This run uses the ASAP7 PDK with modified .lib files. The gates' delay, capacitance and power values were changed, so the results differ from those of the original ASAP7. The other PDK files (.lef, .gds, wire RC) are unchanged.

===== src/rtl/pipe_cla_subtractor.sv =====
// pipe_cla_subtractor: two-stage pipelined WIDTH-bit subtractor, DIFF = A + ~B + 1.
// Stage 1 resolves the lower half over 4-bit carry-lookahead groups (carry-in 1).
// Stage 2 resolves the upper half from the registered carry and produces the flags.
// Valid/ready handshake on both sides sustains one operation per cycle.
// Optional build macro: SUB_SAT_EN selects unsigned saturation. With this option,
// a borrow clamps out_diff to zero, and out_borrow and out_ovf still report the
// unclamped result.
module pipe_cla_subtractor #(
  parameter int WIDTH = 32
) (
  input  logic             clk,
  input  logic             rst,
  input  logic             in_valid,
  output logic             in_ready,
  input  logic [WIDTH-1:0] in_a,
  input  logic [WIDTH-1:0] in_b,
  output logic             out_valid,
  input  logic             out_ready,
  output logic [WIDTH-1:0] out_diff,
  output logic             out_borrow,
  output logic             out_ovf,
  output logic             out_zero
);

  localparam int HALF = WIDTH / 2;
  localparam int NGRP = HALF / 4;

  // Lookahead adder over one half.
  // Each 4-bit group computes its bit carries from gc[k] in lookahead form.
  // Group carries ripple as C(k+1) = G | C(k) & P.
  // Returns {carry_out, sum}.
  function automatic logic [HALF:0] cla_half(
    input logic [HALF-1:0] a,
    input logic [HALF-1:0] bn,
    input logic            cin
  );
    logic [HALF-1:0] g;
    logic [HALF-1:0] p;
    logic [HALF-1:0] x;
    logic [HALF-1:0] sum;
    logic [NGRP:0]   gc;
    logic [3:0]      bc;
    logic            grp_g;
    logic            grp_p;
    g     = a & bn;
    p     = a | bn;
    x     = a ^ bn;
    sum   = '0;
    gc    = '0;
    gc[0] = cin;
    for (int k = 0; k < NGRP; k++) begin
      grp_g = g[4*k+3]
            | (p[4*k+3] & g[4*k+2])
            | (p[4*k+3] & p[4*k+2] & g[4*k+1])
            | (p[4*k+3] & p[4*k+2] & p[4*k+1] & g[4*k]);
      grp_p = &p[4*k +: 4];
      bc[0] = gc[k];
      bc[1] = g[4*k] | (p[4*k] & gc[k]);
      bc[2] = g[4*k+1] | (p[4*k+1] & g[4*k]) | (p[4*k+1] & p[4*k] & gc[k]);
      bc[3] = g[4*k+2] | (p[4*k+2] & g[4*k+1]) | (p[4*k+2] & p[4*k+1] & g[4*k])
            | (p[4*k+2] & p[4*k+1] & p[4*k] & gc[k]);
      sum[4*k +: 4] = x[4*k +: 4] ^ bc;
      gc[k+1]       = grp_g | (grp_p & gc[k]);
    end
    return {gc[NGRP], sum};
  endfunction

  // Pipeline state
  logic            s1_valid_r;
  logic [HALF-1:0] s1_diff_lo_r;
  logic            s1_carry_r;
  logic [HALF-1:0] s1_a_hi_r;
  logic [HALF-1:0] s1_bn_hi_r;
  logic            s2_valid_r;
  logic [WIDTH-1:0] s2_diff_r;
  logic            s2_borrow_r;
  logic            s2_ovf_r;
  logic            s2_zero_r;

  // Combinational datapath
  logic            adv1_s;
  logic            adv2_s;
  logic [WIDTH-1:0] bn_s;
  logic [HALF:0]   lo_s;
  logic [HALF:0]   hi_s;
  logic [WIDTH-1:0] diff_s;
  logic [WIDTH-1:0] res_s;
  logic            a_msb_s;
  logic            b_msb_s;
  logic            borrow_s;
  logic            ovf_s;
  logic            zero_s;

  assign adv2_s   = !s2_valid_r || out_ready;
  assign adv1_s   = !s1_valid_r || adv2_s;
  assign in_ready = adv1_s;

  // Stage 1 and stage 2 arithmetic: low half from the operands, high half from S1 registers
  always_comb begin
    bn_s     = ~in_b;
    lo_s     = cla_half(in_a[HALF-1:0], bn_s[HALF-1:0], 1'b1);
    hi_s     = cla_half(s1_a_hi_r, s1_bn_hi_r, s1_carry_r);
    diff_s   = {hi_s[HALF-1:0], s1_diff_lo_r};
    a_msb_s  = s1_a_hi_r[HALF-1];
    b_msb_s  = ~s1_bn_hi_r[HALF-1];
    borrow_s = ~hi_s[HALF];
    ovf_s    = (a_msb_s ^ b_msb_s) & (diff_s[WIDTH-1] ^ a_msb_s);
`ifdef SUB_SAT_EN
    if (borrow_s) begin
      res_s = '0;
    end else begin
      res_s = diff_s;
    end
`else
    res_s = diff_s;
`endif
    zero_s = (res_s == '0);
  end

  // Stage 1 register: capture low-half result and upper operands on advance
  always_ff @(posedge clk) begin
    if (rst) begin
      s1_valid_r   <= 1'b0;
      s1_diff_lo_r <= '0;
      s1_carry_r   <= 1'b0;
      s1_a_hi_r    <= '0;
      s1_bn_hi_r   <= '0;
    end else if (adv1_s) begin
      s1_valid_r <= in_valid;
      if (in_valid) begin
        s1_diff_lo_r <= lo_s[HALF-1:0];
        s1_carry_r   <= lo_s[HALF];
        s1_a_hi_r    <= in_a[WIDTH-1:HALF];
        s1_bn_hi_r   <= bn_s[WIDTH-1:HALF];
      end
    end
  end

  // Stage 2 register: final difference and flags, held stable while stalled
  always_ff @(posedge clk) begin
    if (rst) begin
      s2_valid_r  <= 1'b0;
      s2_diff_r   <= '0;
      s2_borrow_r <= 1'b0;
      s2_ovf_r    <= 1'b0;
      s2_zero_r   <= 1'b0;
    end else if (adv2_s) begin
      s2_valid_r <= s1_valid_r;
      if (s1_valid_r) begin
        s2_diff_r   <= res_s;
        s2_borrow_r <= borrow_s;
        s2_ovf_r    <= ovf_s;
        s2_zero_r   <= zero_s;
      end
    end
  end

  assign out_valid  = s2_valid_r;
  assign out_diff   = s2_diff_r;
  assign out_borrow = s2_borrow_r;
  assign out_ovf    = s2_ovf_r;
  assign out_zero   = s2_zero_r;

endmodule


===== config.mk =====
export PLATFORM = asap7
export DESIGN_NAME = pipe_cla_subtractor
export DESIGN_NICKNAME = d
export VERILOG_FILES = /design/src/rtl/pipe_cla_subtractor.sv
export SDC_FILE = /design/constraint.sdc
export NUM_CORES = 1
export LEC_CHECK = 0
export ABC_AREA = 1
export BC_NLDM_LIB_FILES = /design/modified/asap7sc7p5t_AO_RVT_FF_nldm_211120.lib /design/modified/asap7sc7p5t_INVBUF_RVT_FF_nldm_220122.lib /design/modified/asap7sc7p5t_OA_RVT_FF_nldm_211120.lib /design/modified/asap7sc7p5t_SIMPLE_RVT_FF_nldm_211120.lib /design/modified/asap7sc7p5t_SEQ_RVT_FF_nldm_220123.lib
export BUFFER_PORTS_ARGS = -buffer_cell BUFx2_ASAP7_75t_R
export CAP_MARGIN = 0
export CORE_UTILIZATION = 35
export CORNER = BC
export CTS_BUF_LIST = BUFx4_ASAP7_75t_R
export DETAILED_ROUTE_END_ITERATION = 10
export PLACE_DENSITY = 0.55
export SYNTH_ARGS = -nofsm -noshare
export SYNTH_HDL_FRONTEND = slang
export SYNTH_SLANG_ARGS = --single-unit

===== constraint.sdc =====
# times in ps, capacitances in fF
create_clock -name clk -period 775 [get_ports clk]
set_clock_uncertainty 15 [all_clocks]
set_input_delay 155 -clock clk [delete_from_list [all_inputs] [get_ports clk]]
set_output_delay 155 -clock clk [all_outputs]
set_load 2 [all_outputs]

===== asap7_excerpts/config.mk =====
# Excerpt of asap7/config.mk
# A value set with ?= is a default, which the design's own settings replace.
export DONT_USE_CELLS          = *x1p*_ASAP7* *xp*_ASAP7*
export DONT_USE_CELLS          += SDF* ICG*
export IO_PLACER_H             ?= M4
export IO_PLACER_V             ?= M5
export MIN_ROUTING_LAYER       ?= M2
export MIN_CLK_ROUTING_LAYER   ?= M4
export MAX_ROUTING_LAYER       ?= M7

===== asap7_excerpts/tech.lef =====
# Excerpt of asap7/lef/asap7_tech_1x_201209.lef
LAYER M2
  TYPE ROUTING ;
  DIRECTION HORIZONTAL ;
  WIDTH 0.018 ;
  PITCH 0.045 0.036 ;
END M2
LAYER M3
  TYPE ROUTING ;
  DIRECTION VERTICAL ;
  PITCH 0.036 ;
  WIDTH 0.018 ;
END M3
LAYER M4
  TYPE ROUTING ;
  DIRECTION HORIZONTAL ;
  PITCH 0.048 ;
  WIDTH 0.024 ;
END M4
LAYER M5
  TYPE ROUTING ;
  DIRECTION VERTICAL ;
  PITCH 0.048 ;
  WIDTH 0.024 ;
END M5
LAYER M6
  TYPE ROUTING ;
  DIRECTION HORIZONTAL ;
  PITCH 0.064 ;
  WIDTH 0.032 ;
END M6
LAYER M7
  TYPE ROUTING ;
  DIRECTION VERTICAL ;
  PITCH 0.064 ;
  WIDTH 0.032 ;
  TYPE ROUTING ;
  DIRECTION VERTICAL ;
END M7
# Excerpt of asap7/lef/asap7sc7p5t_28_R_1x_220121a.lef
SITE asap7sc7p5t
  CLASS CORE ;
  SIZE 0.054 BY 0.270 ;
END asap7sc7p5t

===== asap7_excerpts/setRC.tcl =====
# Excerpt of asap7/setRC.tcl
# Resistance in kohm and capacitance in fF, per um of wire. Final timing uses extracted values instead.
set_layer_rc -layer M2 -resistance 4.62311E-02 -capacitance 1.84542E-01
set_layer_rc -layer M3 -resistance 3.63251E-02 -capacitance 1.53955E-01
set_layer_rc -layer M4 -resistance 2.03083E-02 -capacitance 1.89434E-01
set_layer_rc -layer M5 -resistance 1.93005E-02 -capacitance 1.71593E-01
set_layer_rc -layer M6 -resistance 1.18619E-02 -capacitance 1.76146E-01
set_layer_rc -layer M7 -resistance 1.25311E-02 -capacitance 1.47030E-01
set_wire_rc -signal -resistance 3.23151E-02 -capacitance 1.73323E-01
set_wire_rc -clock -resistance 5.13971E-02 -capacitance 1.44549E-01

===== asap7_excerpts/modified/cells.lib =====
/* Modified .lib (not the original ASAP7 values) */
/* An excerpt, not the whole library; the values are the modified ones that the flow read. It holds,
   for a selection of cell families, the type with the most total area after synthesis. Some cells
   of the worst setup path after synthesis are included. Some of that path's arcs have their delay
   table, with only the index points near the path's slews and loads. Of an arc's conditions, only
   those that set its delay on the path are kept. Further tables are examples, with their first few
   index points only. Units and nominal conditions, the same in each file, are given once. Other
   cells, attributes and tables are omitted. */
/* /design/modified/asap7sc7p5t_AO_RVT_FF_nldm_211120.lib (modified) */
library (asap7sc7p5t_AO_RVT_FF_nldm_211120) {
  delay_model : table_lookup;
  capacitive_load_unit (1,ff);
  leakage_power_unit : "1pW";
  time_unit : "1ps";
  voltage_unit : "1V";
  input_threshold_pct_fall : 50;
  input_threshold_pct_rise : 50;
  nom_voltage : 0.77;
  output_threshold_pct_fall : 50;
  output_threshold_pct_rise : 50;
  slew_lower_threshold_pct_fall : 10;
  slew_lower_threshold_pct_rise : 10;
  slew_upper_threshold_pct_fall : 90;
  slew_upper_threshold_pct_rise : 90;
  lu_table_template (delay_template_7x7_x1) {
    variable_1 : input_net_transition;
    variable_2 : total_output_net_capacitance;
  }
  power_lut_template (power_template_7x7_x1) {
    variable_1 : input_transition_time;
    variable_2 : total_output_net_capacitance;
  }
  cell (AO21x1_ASAP7_75t_R) {
    area : 0.08748;
    pin (Y) {
      direction : output;
      function : "(A1 * A2) + (B)";
      timing () {
        related_pin : "A1";
        timing_sense : positive_unate;
        timing_type : combinational;
        cell_fall (delay_template_7x7_x1) {
          index_1 ("5, 10, 20, 40");
          index_2 ("0.72, 1.44");
          values ( \
            "12.8314, 14.797", \
            "14.1746, 16.1391", \
            "16.7633, 18.7438", \
            "20.5509, 22.576" \
          );
        }
      }
    }
    pin (A1) {
      direction : input;
      capacitance : 0.725409;
      rise_capacitance : 0.725409;
      fall_capacitance : 0.715568;
    }
    pin (A2) {
      direction : input;
      capacitance : 0.741982;
      rise_capacitance : 0.741982;
      fall_capacitance : 0.741781;
    }
    pin (B) {
      direction : input;
      capacitance : 0.742322;
      rise_capacitance : 0.733377;
      fall_capacitance : 0.742322;
    }
  }
  cell (AOI21x1_ASAP7_75t_R) {
    area : 0.11664;
    leakage_power () {
      value : 102.607;
    }
    pin (Y) {
      direction : output;
      function : "(!A1 * !B) + (!A2 * !B)";
      internal_power () {
        related_pin : "B";
        when : "(!A1 * !A2)";
        rise_power (power_template_7x7_x1) {
          index_1 ("5, 10, 20");
          index_2 ("0.36, 0.72, 1.44");
          values ( \
            "0.53592, 0.54381, 0.552011", \
            "0.526901, 0.531279, 0.539001", \
            "0.533905, 0.535471, 0.538281" \
          );
        }
      }
    }
    pin (A1) {
      direction : input;
      capacitance : 1.45055;
      rise_capacitance : 1.43124;
      fall_capacitance : 1.45055;
    }
    pin (A2) {
      direction : input;
      capacitance : 1.27503;
      rise_capacitance : 1.27394;
      fall_capacitance : 1.27503;
    }
    pin (B) {
      direction : input;
      capacitance : 1.4527;
      rise_capacitance : 1.4527;
      fall_capacitance : 1.44978;
    }
  }
}
/* /design/modified/asap7sc7p5t_INVBUF_RVT_FF_nldm_220122.lib (modified) */
library (asap7sc7p5t_INVBUF_RVT_FF_nldm_211120) {
  lu_table_template (delay_template_7x7_x1) {
    variable_1 : input_net_transition;
    variable_2 : total_output_net_capacitance;
  }
  cell (BUFx2_ASAP7_75t_R) {
    area : 0.0729;
    leakage_power () {
      value : 186.134;
    }
    pin (Y) {
      direction : output;
      function : "A";
      timing () {
        related_pin : "A";
        timing_sense : positive_unate;
        timing_type : combinational;
        cell_rise (delay_template_7x7_x1) {
          index_1 ("5, 10, 20");
          index_2 ("1.44, 2.88");
          values ( \
            "10.2664, 12.1166", \
            "11.5, 13.3455", \
            "13.6862, 15.5202" \
          );
        }
      }
    }
    pin (A) {
      direction : input;
      capacitance : 0.69245;
      rise_capacitance : 0.69245;
      fall_capacitance : 0.692047;
    }
  }
  cell (INVx1_ASAP7_75t_R) {
    area : 0.04374;
    leakage_power () {
      value : 51.2074;
    }
    pin (Y) {
      direction : output;
      function : "!A";
      timing () {
        related_pin : "A";
        timing_sense : negative_unate;
        timing_type : combinational;
        cell_rise (delay_template_7x7_x1) {
          index_1 ("5, 10, 20");
          index_2 ("0.72, 1.44");
          values ( \
            "5.81731, 8.02926", \
            "7.47277, 9.91282", \
            "9.81556, 13.0567" \
          );
        }
      }
    }
    pin (A) {
      direction : input;
      capacitance : 0.902505;
      rise_capacitance : 0.902455;
      fall_capacitance : 0.902505;
    }
  }
}
/* /design/modified/asap7sc7p5t_OA_RVT_FF_nldm_211120.lib (modified) */
library (asap7sc7p5t_OA_RVT_FF_nldm_211120) {
  lu_table_template (delay_template_7x7_x1) {
    variable_1 : input_net_transition;
    variable_2 : total_output_net_capacitance;
  }
  cell (OA21x2_ASAP7_75t_R) {
    area : 0.10206;
    leakage_power () {
      value : 155.095;
    }
    pin (Y) {
      direction : output;
      function : "(A1 * B) + (A2 * B)";
    }
    pin (A1) {
      direction : input;
      capacitance : 0.531787;
      rise_capacitance : 0.524703;
      fall_capacitance : 0.531787;
    }
    pin (A2) {
      direction : input;
      capacitance : 0.557701;
      rise_capacitance : 0.557701;
      fall_capacitance : 0.557642;
    }
    pin (B) {
      direction : input;
      capacitance : 0.547236;
      rise_capacitance : 0.547236;
      fall_capacitance : 0.541157;
    }
  }
  cell (OAI21x1_ASAP7_75t_R) {
    area : 0.11664;
    pin (Y) {
      direction : output;
      function : "(!A1 * !A2) + (!B)";
      timing () {
        related_pin : "A1";
        timing_sense : negative_unate;
        timing_type : combinational;
        cell_fall (delay_template_7x7_x1) {
          index_1 ("5, 10");
          index_2 ("1.44, 2.88, 5.76");
          values ( \
            "8.24387, 11.5817, 18.121", \
            "9.26974, 12.6821, 19.2621" \
          );
        }
      }
    }
    pin (A1) {
      direction : input;
      capacitance : 1.06572;
      rise_capacitance : 1.06572;
      fall_capacitance : 1.05343;
    }
    pin (A2) {
      direction : input;
      capacitance : 0.927871;
      rise_capacitance : 0.926745;
      fall_capacitance : 0.927871;
    }
    pin (B) {
      direction : input;
      capacitance : 1.18585;
      rise_capacitance : 1.18531;
      fall_capacitance : 1.18585;
    }
  }
}
/* /design/modified/asap7sc7p5t_SIMPLE_RVT_FF_nldm_211120.lib (modified) */
library (asap7sc7p5t_SIMPLE_RVT_FF_nldm_250407) {
  lu_table_template (delay_template_7x7) {
    variable_1 : input_net_transition;
    variable_2 : total_output_net_capacitance;
  }
  power_lut_template (power_template_7x7) {
    variable_1 : input_transition_time;
    variable_2 : total_output_net_capacitance;
  }
  cell (AND2x2_ASAP7_75t_R) {
    area : 0.08748;
    cell_leakage_power : 222.076;
    leakage_power () {
      value : 222.076;
    }
    pin (Y) {
      direction : output;
      function : "(A * B)";
    }
    pin (A) {
      direction : input;
      capacitance : 0.62208;
      rise_capacitance : 0.62208;
      fall_capacitance : 0.60966;
    }
    pin (B) {
      direction : input;
      capacitance : 0.634712;
      rise_capacitance : 0.633753;
      fall_capacitance : 0.634712;
    }
  }
  cell (AND2x4_ASAP7_75t_R) {
    area : 0.1458;
    pin (Y) {
      direction : output;
      function : "(A * B)";
      timing () {
        related_pin : "A";
        timing_sense : positive_unate;
        timing_type : combinational;
        cell_rise (delay_template_7x7) {
          index_1 ("5, 10");
          index_2 ("2.88, 5.76");
          values ( \
            "9.34501, 10.994", \
            "9.98831, 11.6376" \
          );
        }
      }
    }
    pin (A) {
      direction : input;
      capacitance : 1.24112;
      rise_capacitance : 1.24112;
      fall_capacitance : 1.21625;
    }
    pin (B) {
      direction : input;
      capacitance : 1.19603;
      rise_capacitance : 1.19391;
      fall_capacitance : 1.19603;
    }
  }
  cell (FAx1_ASAP7_75t_R) {
    area : 0.20412;
    cell_leakage_power : 263.228;
    leakage_power () {
      value : 263.228;
    }
    pin (CON) {
      direction : output;
      function : "(!A * !B) + (!A * !CI) + (!B * !CI)";
      timing () {
        related_pin : "CI";
        timing_sense : negative_unate;
        timing_type : combinational;
        when : "(!A * B)";
        cell_rise (delay_template_7x7) {
          index_1 ("5, 10, 20");
          index_2 ("1.44, 2.88, 5.76, 11.52");
          values ( \
            "15.9684, 22.9339, 36.6743, 64.0184", \
            "17.3029, 24.3185, 38.1026, 65.4513", \
            "20.122, 27.1448, 40.9793, 68.4106" \
          );
        }
      }
    }
    pin (SN) {
      direction : output;
      function : "(A * B * !CI) + (A * !B * CI) + (!A * B * CI) + (!A * !B * !CI)";
    }
    pin (A) {
      direction : input;
      capacitance : 1.96155;
      rise_capacitance : 1.96155;
      fall_capacitance : 1.95974;
    }
    pin (B) {
      direction : input;
      capacitance : 2.1523;
      rise_capacitance : 2.14916;
      fall_capacitance : 2.1523;
    }
    pin (CI) {
      direction : input;
      capacitance : 1.58524;
      rise_capacitance : 1.58308;
      fall_capacitance : 1.58524;
    }
  }
  cell (NAND2x1_ASAP7_75t_R) {
    area : 0.08748;
    cell_leakage_power : 165.032;
    leakage_power () {
      value : 165.032;
    }
    pin (Y) {
      direction : output;
      function : "(!A) + (!B)";
      timing () {
        related_pin : "B";
        timing_sense : negative_unate;
        timing_type : combinational;
        cell_fall (delay_template_7x7) {
          index_1 ("5, 10");
          index_2 ("0.72, 1.44, 2.88");
          values ( \
            "3.75892, 4.89113, 7.07942", \
            "4.5988, 5.95467, 8.18914" \
          );
        }
      }
      internal_power () {
        related_pin : "B";
        rise_power (power_template_7x7) {
          index_1 ("5, 10, 20");
          index_2 ("0.72, 1.44");
          values ( \
            "0.427337, 0.467217", \
            "0.389756, 0.424357", \
            "0.376471, 0.39717" \
          );
        }
      }
    }
    pin (A) {
      direction : input;
      capacitance : 1.06819;
      rise_capacitance : 1.06819;
      fall_capacitance : 1.03486;
    }
    pin (B) {
      direction : input;
      capacitance : 1.06974;
      rise_capacitance : 1.06815;
      fall_capacitance : 1.06974;
    }
  }
  cell (NOR2x1_ASAP7_75t_R) {
    area : 0.08748;
    cell_leakage_power : 121.104;
    leakage_power () {
      value : 121.104;
    }
    pin (Y) {
      direction : output;
      function : "(!A * !B)";
      timing () {
        related_pin : "A";
        timing_sense : negative_unate;
        timing_type : combinational;
        cell_rise (delay_template_7x7) {
          index_1 ("5, 10, 20");
          index_2 ("0.72, 1.44");
          values ( \
            "7.41358, 9.47765", \
            "8.74522, 10.8752", \
            "10.4608, 13.0003" \
          );
        }
      }
    }
    pin (A) {
      direction : input;
      capacitance : 1.06765;
      rise_capacitance : 1.0317;
      fall_capacitance : 1.06765;
    }
    pin (B) {
      direction : input;
      capacitance : 1.08211;
      rise_capacitance : 1.08211;
      fall_capacitance : 1.08019;
    }
  }
  cell (OR2x2_ASAP7_75t_R) {
    area : 0.08748;
    cell_leakage_power : 258.454;
    leakage_power () {
      value : 258.454;
    }
    pin (Y) {
      direction : output;
      function : "(A) + (B)";
      timing () {
        related_pin : "B";
        timing_sense : positive_unate;
        timing_type : combinational;
        cell_rise (delay_template_7x7) {
          index_1 ("40, 80");
          index_2 ("1.44, 2.88, 5.76");
          values ( \
            "13.4436, 14.9354, 17.5484", \
            "16.5975, 18.1599, 20.8171" \
          );
        }
      }
    }
    pin (A) {
      direction : input;
      capacitance : 0.539672;
      rise_capacitance : 0.52782;
      fall_capacitance : 0.539672;
    }
    pin (B) {
      direction : input;
      capacitance : 0.537719;
      rise_capacitance : 0.537719;
      fall_capacitance : 0.537183;
    }
  }
  cell (XOR2x2_ASAP7_75t_R) {
    area : 0.16038;
    cell_leakage_power : 320.172;
    leakage_power () {
      value : 320.172;
    }
    pin (Y) {
      direction : output;
      function : "(A * !B) + (!A * B)";
      timing () {
        related_pin : "A";
        timing_sense : non_unate;
        timing_type : combinational;
        cell_rise (delay_template_7x7) {
          index_1 ("5, 10, 20");
          index_2 ("1.44, 2.88");
          values ( \
            "24.6444, 27.4026", \
            "26.2099, 28.9724", \
            "28.9324, 31.6973" \
          );
        }
      }
    }
    pin (A) {
      direction : input;
      capacitance : 1.07549;
      rise_capacitance : 0.992217;
      fall_capacitance : 1.07549;
    }
    pin (B) {
      direction : input;
      capacitance : 1.16828;
      rise_capacitance : 1.16828;
      fall_capacitance : 1.16122;
    }
  }
}
/* /design/modified/asap7sc7p5t_SEQ_RVT_FF_nldm_220123.lib (modified) */
library (asap7sc7p5t_SEQ_RVT_FF_nldm_220123) {
  lu_table_template (delay_template_7x7) {
    variable_1 : input_net_transition;
    variable_2 : total_output_net_capacitance;
  }
  power_lut_template (passive_power_template_7x1) {
    variable_1 : input_transition_time;
  }
  cell (DFFHQNx1_ASAP7_75t_R) {
    area : 0.2916;
    leakage_power () {
      value : 271.256;
    }
    pin (QN) {
      direction : output;
      function : "IQN";
      timing () {
        related_pin : "CLK";
        timing_sense : non_unate;
        timing_type : rising_edge;
        cell_rise (delay_template_7x7) {
          index_1 ("5, 10");
          index_2 ("0.72, 1.44");
          values ( \
            "34.43, 37.8279", \
            "36.0344, 39.3917" \
          );
        }
      }
    }
    pin (CLK) {
      direction : input;
      capacitance : 0.485469;
      rise_capacitance : 0.481228;
      fall_capacitance : 0.485469;
      internal_power () {
        when : "(!D * !QN)";
        fall_power (passive_power_template_7x1) {
          index_1 ("5, 10, 20");
          values ( \
            "1.1314, 1.12227, 1.11414" \
          );
        }
      }
    }
    pin (D) {
      direction : input;
      capacitance : 0.577855;
      rise_capacitance : 0.577855;
      fall_capacitance : 0.575908;
    }
    ff (IQN,IQNN) {
      clocked_on : "CLK";
      next_state : "!D";
    }
  }
}

(results with the modified .lib)
Yosys cells after proc, flatten, opt, wreduce, memory -nomap -nowiden
Cells that the tools add are included.
W data, S select, Z words.

storage, ports and cells
  memories kept = 0
  bits in registers = 86
  memory bits (read-only) = 0
  logic and storage cells = 241
  bits in writable memories = 0
  bits in latches = 0
  output and inout bits = 37

cells by class
  reduce and logical (&&, ||, !) cells = 15
  $mul = 0
  add/subtract/negate cells = 0
  muxes and demuxes = 0
  equality and inequality tests = 0
  bitwise logic cells = 216
  shifts and indexed selects = 0
  div/mod/pow operators = 0
  order comparisons = 0

operators by type and width
  kind                count
  $and A1 B1 Y1       117
  $or A1 B1 Y1        80
  $and A16 B16 Y16    2
  $logic_not A32 Y1   1
  $not A32 Y32        1
  $or A16 B16 Y16     2
  $reduce_and A4 Y1   8
  $xor A16 B16 Y16    2
  $xor A4 B4 Y4       8
  $reduce_and A2 Y1   2
  $logic_not A1 Y1    2
  $logic_or A1 B1 Y1  2
  $not A1 Y1          2
  $xor A1 B1 Y1       2

Depth between registers and ports, before layout
  depth in word-level cells = 15
  mapped depth = 20

Worst setup path before layout
No wires, ideal clock.

  kind = input to register
  start = in in_a[0]
  end = reg s1_diff_lo_r[11]
  path slack = 394.8 ps
  required time = 744.6 ps
  path buffers = 0
  arrival = 349.8 ps
  stages = 16
  path through = INVx1 -> NAND2x1 -> FAx1 -> OR2x2 -> AND2x4 -> OAI21x1 -> NAND2x1 -> NAND2x1 -> NAND2x1 -> NAND2x2 -> FAx1 -> INVx1 -> AO21x1 -> AND2x2 -> XOR2x2 -> OA21x2

on the way
  word-level cells in the longest chain between the ends = 9
  elaborated cells between the ends (all ways) = 11
  classes of those cells = 10 x bitwise; 1 x reduce/logical

ends and longest elaborated chain
  element               RTL line  RTL
  start, declared       15        input logic [WIDTH-1:0] in_a,
  $and A16 B16 Y16      45        g = a & bn;
  $and A1 B1 Y1         55        | (p[4*k+3] & p[4*k+2] & p[4*k+1] & g[4*k]);
  $or A1 B1 Y1          55
  $or A1 B1 Y1 *        63        gc[k+1] = grp_g | (grp_p & gc[k]);
  $and A1 B1 Y1 *       63
  $or A1 B1 Y1 *        63
  $and A1 B1 Y1 *       61        | (p[4*k+2] & p[4*k+1] & p[4*k] & gc[k]);
  $or A1 B1 Y1 *        61
  $xor A4 B4 Y4 *       62        sum[4*k +: 4] = x[4*k +: 4] ^ bc;
  end signal, assigned  131       s1_diff_lo_r <= lo_s[HALF-1:0];
  end, declared         70        logic [HALF-1:0] s1_diff_lo_r;

Every way passes the cells marked *; elsewhere a longest branch is shown, timed or not.
A chain may end at the register's enable or synchronous reset.

Final worst setup path
  start = in rst
  end = reg s2_diff_r[22] (netlist: out_diff[22])

RTL lines
  element               RTL line  RTL
  start, declared       12        input logic rst,
  end signal, assigned  150       s2_diff_r <= res_s;
  end, declared         75        logic [WIDTH-1:0] s2_diff_r;

No word-level cell between the ends.

Cells and area after synthesis, for the excerpt's cell types
cells by type
  library cell      count  area (µm²)
  DFFHQNx1          86     25.078
  AOI21x1           67     7.815
  NAND2x1           65     5.686
  AO21x1            59     5.161
  OA21x2            37     3.776
  INVx1             76     3.324
  XOR2x2            17     2.726
  AND2x2            28     2.449
  FAx1              12     2.449
  BUFx2             29     2.114
  OR2x2             21     1.837
  OAI21x1           11     1.283
  NOR2x1            8      0.700
  AND2x4            1      0.146
  other types (14)  67     7.975
  all cells         584    72.521

Slew, load and delay along the worst setup path after synthesis
No wires, ideal clock.

start of the path
  kind = input to register
  input arrival = 155.0 ps

arc by arc
  library cell  pins     edges       input transition (ps)  output load (fF)  arc delay (ps)
  INVx1         A->Y     fall->rise  0.0                    1.07              5.1
  NAND2x1       B->Y     rise->fall  8.1                    1.59              5.8
  FAx1          CI->CON  fall->rise  7.7                    3.19              25.2
  OR2x2         B->Y     rise->rise  47.1                   1.24              13.8
  AND2x4        A->Y     rise->rise  5.3                    1.07              8.3
  OAI21x1       A1->Y    rise->fall  3.7                    2.65              10.8
  NAND2x1       B->Y     fall->rise  18.5                   1.07              8.2
  NAND2x1       B->Y     rise->fall  9.1                    1.97              6.6
  NAND2x1       B->Y     fall->rise  9.1                    2.20              8.7
  NAND2x2       B->Y     rise->fall  14.1                   4.50              8.0
  FAx1          CI->CON  fall->rise  10.9                   2.07              20.6
  INVx1         A->Y     rise->fall  37.0                   0.72              10.2
  AO21x1        A1->Y    fall->fall  12.9                   0.61              14.6
  AND2x2        A->Y     fall->fall  6.1                    1.08              9.6
  XOR2x2        A->Y     fall->rise  4.2                    0.52              22.7
  OA21x2        A1->Y    rise->rise  6.7                    0.58              16.7

at the end point
  arrival = 349.8 ps
  required time = 744.6 ps
  path slack = 394.8 ps

(results with the modified .lib)
==> results.txt <==
After detailed routing, the average wire length per cell comes to 1.85 um. Once the floorplan was initialized, standard cells occupied 35.3% of the core. Traced cell by cell, the critical path runs through BUFx2, INVx1, OA211x2. The max-slew violation total from the final report is 0.

The routed design could run at a clock period as short as 423 ps. TritonCTS built the clock tree. The worst hold path cell count was 1; the post-layout worst setup margin was 352 ps. Among all cell types in the netlist, the one instantiated most often is DFFHQNx1. The number of clock buffers inserted by TritonCTS came out at 9. Ranked by total cell area, the synthesized netlist is headed by DFFHQNx1, AOI21x1, NAND2x1, AO21x1, OA21x2. Summed over all cells, the static leakage comes to 92.9 nW.

The worst path arrival time is 443 ps, and the aggregate negative setup slack is 0 ps. The length of routed wiring on M2 is 581 um. The run gives 0 as the final hold violation count. For this design, the slowest cell found on the critical path is INVx1.

The floorplan has 53 rows. The antenna cell count was 0. Startpoint-to-endpoint class of the critical path: input port to flip-flop. The min-delay analysis places its worst path in the category flip-flop to flip-flop.

Clock-pin slew reported for the worst setup and hold paths after clock tree synthesis: 17 ps. The share of the clock period used by the worst path after layout is 54.5%, and the count of unresolved DRC violations after routing is 0. The run gives 6.71% as the overall fraction of global-route tracks in use. Compared with the post-synthesis result, the final layout area differs by 12.9%. At the later pin of the worst-skew pair, clock insertion delay measures 39 ps. The tools report the via count of the first global-routing pass as 4812. For the number of post-CTS setup repair buffers, the log shows 0.

The run gives 795 ps as the critical path data required time. The count of cells resized by post-cts repair is 0. Measured along the x axis, the die boundary spans 16.4 um. The startpoint kind of the worst setup timing path is an input port.

At the end of the flow, the number of nets in the layout was 744. Setup repair after global routing left no endpoint under its margin. In the detailed route, the total length drawn on M3 is 696 um. In this run the cell area of the synthesized design comes to 72.5 sq um. Routability-driven placement finished with a final weighted congestion of 0.554. The cell taking the most area after synthesis was DFFHQNx1. After detailed routing, the total wire length is 1440 um. The tools report the amount of wire on M4 after detailed routing as 106 um. Broken down by cell family, the worst path's largest delay share belongs to buffers and inverters. The number of cells on the critical path was 3; the height of the die was 16.4 um.

The logs give 206 sq um for the area of the core region and 1 for the synthesis warning total. The clock passes through at most 2 buffers. Setup violations remaining at the end of the flow were counted as 0. Before CTS, the worst setup slack after placement is 314 ps.

The H-tree was split into 3 levels. Measured against its own limit, the worst slew margin works out to 34.6%. The run gives 269 sq um as the overall die area. For this design the top-level I/O count stands at 105. The post-detailed-route via-to-cell ratio works out to 6.36.

The total overflow left after global routing is 0. The number of maximum-capacitance violations was 0; the part of the Yosys area used for sequential elements was 34.6%. Once detail routing completed, the nets flagged for antenna violations numbered 0. The HPWL after detailed placement is 1120 um. The count of buffers from port buffering is 104. Most frequently used flop master after synthesis: DFFHQNx1.

In this run, the number of DRC markers left after iteration 0 of detailed routing was 63. The distinct cell type count of the synthesized netlist is 28, and the final cell area excluding filler cells is 81.9 sq um. At the pin with the least slew margin, the transition time is 209 ps. For the maximum operating frequency, the log shows 2.37 GHz.

The run finished with clean final reports. Counting every net in the synthesized netlist gives 664. The logs give 4929 for the count of vias placed by the detailed router and 0 for the count of hold buffers inserted by post-cts repair.

In this run the worst path has a maximum fanout of 55. In this run the mean area of a mapped cell was 0.124 sq um. The detailed-router iteration count before antenna repair came out at 2. The root buffer cell is BUFx4.

The tools report the maximum ir drop on the vdd rail as 1.33 mV. Synthesis inferred 86 register bits. Power spread over the standard cell area amounts to 6760 nW/um^2. Together, buffers and inverters on the worst path number 2.

The number of cells on the worst reg-to-reg path is 19. The share of async-settable or async-resettable flops after synthesis came out at 0%. The area after detailed placement was 80.5 sq um. Synthesis handed over a netlist of 584 instances. The first global-routing pass estimated 2310 um of wire. The run gives 86 as the sink count of the clock tree. Ranked by instance count, the synthesized netlist is headed by DFFHQNx1, INVx1, AOI21x1. For this run, the slowest stage of the critical path takes 123 ps. STA classifies the critical path endpoint as a flip-flop. The top cell type by area accounts for 34.6% of the synthesized area. Cells with a size suffix above 1 make up 39.0% of the layout. The maximum number of pins on one net before global-route repair came out at 56.
stage by stage:
| step | power, mW | hold WS [ps] | cells | utilization (%) |
|---|---|---|---|---|
| 6_report | 0.554 | 22.1 | 775 | 39.8 |
| 5_1_grt | 0.567 | 22.8 | 775 | 39.8 |
| 3_3_place_gp | 0.456 | 22.4 | 759 | 39.2 |
| 2_1_floorplan | 0.430 | 21.3 | 584 | - |
| 4_1_cts | 0.557 | 22.5 | 775 | 39.8 |
| 3_5_place_dp | 0.457 | 22.3 | 759 | 39.2 |
power breakdown:
group	internal, mW	total (mW)	switching, mW
clock	0.0450	0.107	0.0618
combinational	0.0862	0.148	0.0618
sequential	0.284	0.299	0.0151
total	0.415	0.554	0.139
path summary, 6_finish.rpt:
kind,from,to,slack [ps]
worst max-delay path,rst,out_diff[22],352
worst min-delay path,out_diff[12],out_diff[12],22
worst max register to register,s1_bn_hi_r[3],out_zero,456
worst min register to register,out_diff[12],out_diff[12],22
state kept, by name (all words and copies together), names as in the netlist:
name / count
out_ovf: 1
s1_carry_r: 1
out_diff: 32
s1_valid_r: 1
s1_diff_lo_r: 16
s1_a_hi_r: 16
out_zero: 1
out_borrow: 1
s1_bn_hi_r: 16
out_valid: 1
cell type report:
| class | instances | area, sq um |
|---|---|---|
| clock inverters | 7 | 0.496 |
| inverters | 82 | 3.69 |
| clock buffers | 9 | 0.919 |
| repair buffers | 106 | 7.76 |
| multi-input cells | 379 | 40.9 |
| flip-flops and latches | 86 | 25.1 |
| well taps | 106 | 3.09 |
| fillers | 1087 | 124 |
layer usage:
metal / vias up / GRT usage (%) / share of wire, %
M1: 2002 / - / -
M2: 2653 / 15.1 / 40
M3: 213 / 13.6 / 48
M4: 61 / 2.02 / 7.4
M5: 0 / 1.95 / 3.7
M6: 0 / 0 / 0
M7: - / 0 / 0
cells by family after synthesis:
| group | synth area share, % |
|---|---|
| flip-flops | 34.6 |
| AND/OR/NAND/NOR | 19.7 |
| XOR/XNOR | 4.87 |
| buffers and inverters | 9.05 |
| adder cells (fa/ha/maj) | 4.28 |
| AO/OA/AOI/OAI | 27.6 |
cells in the final DEF (no fill, tap or decap):
cell      netlist  routed
AND2x2         28      28
AND2x4          1       1
AND3x1         10      10
AND4x1          2       2
AO21x1         59      59
AOI211x1        1       1
AOI21x1        67      67
AOI22x1         5       5
BUFx2          29     104
BUFx3           6       2
BUFx4           0       9
DFFHQNx1       86      86
FAx1           12      12
INVx1          76      76
INVx2           5       7
INVx3           1       5
INVx4           0       1
MAJx2           5       5
NAND2x1        65      65
NAND2x2        10      10
NAND3x1         5       5
NOR2x1          8       8
OA211x2         9       9
OA21x2         37      37
OAI21x1        11      11
OR2x2          21      21
OR4x1           1       1
XNOR2x2         5       5
XOR2x2         17      17
No activity file was read; power rests on OpenSTA's default activity.
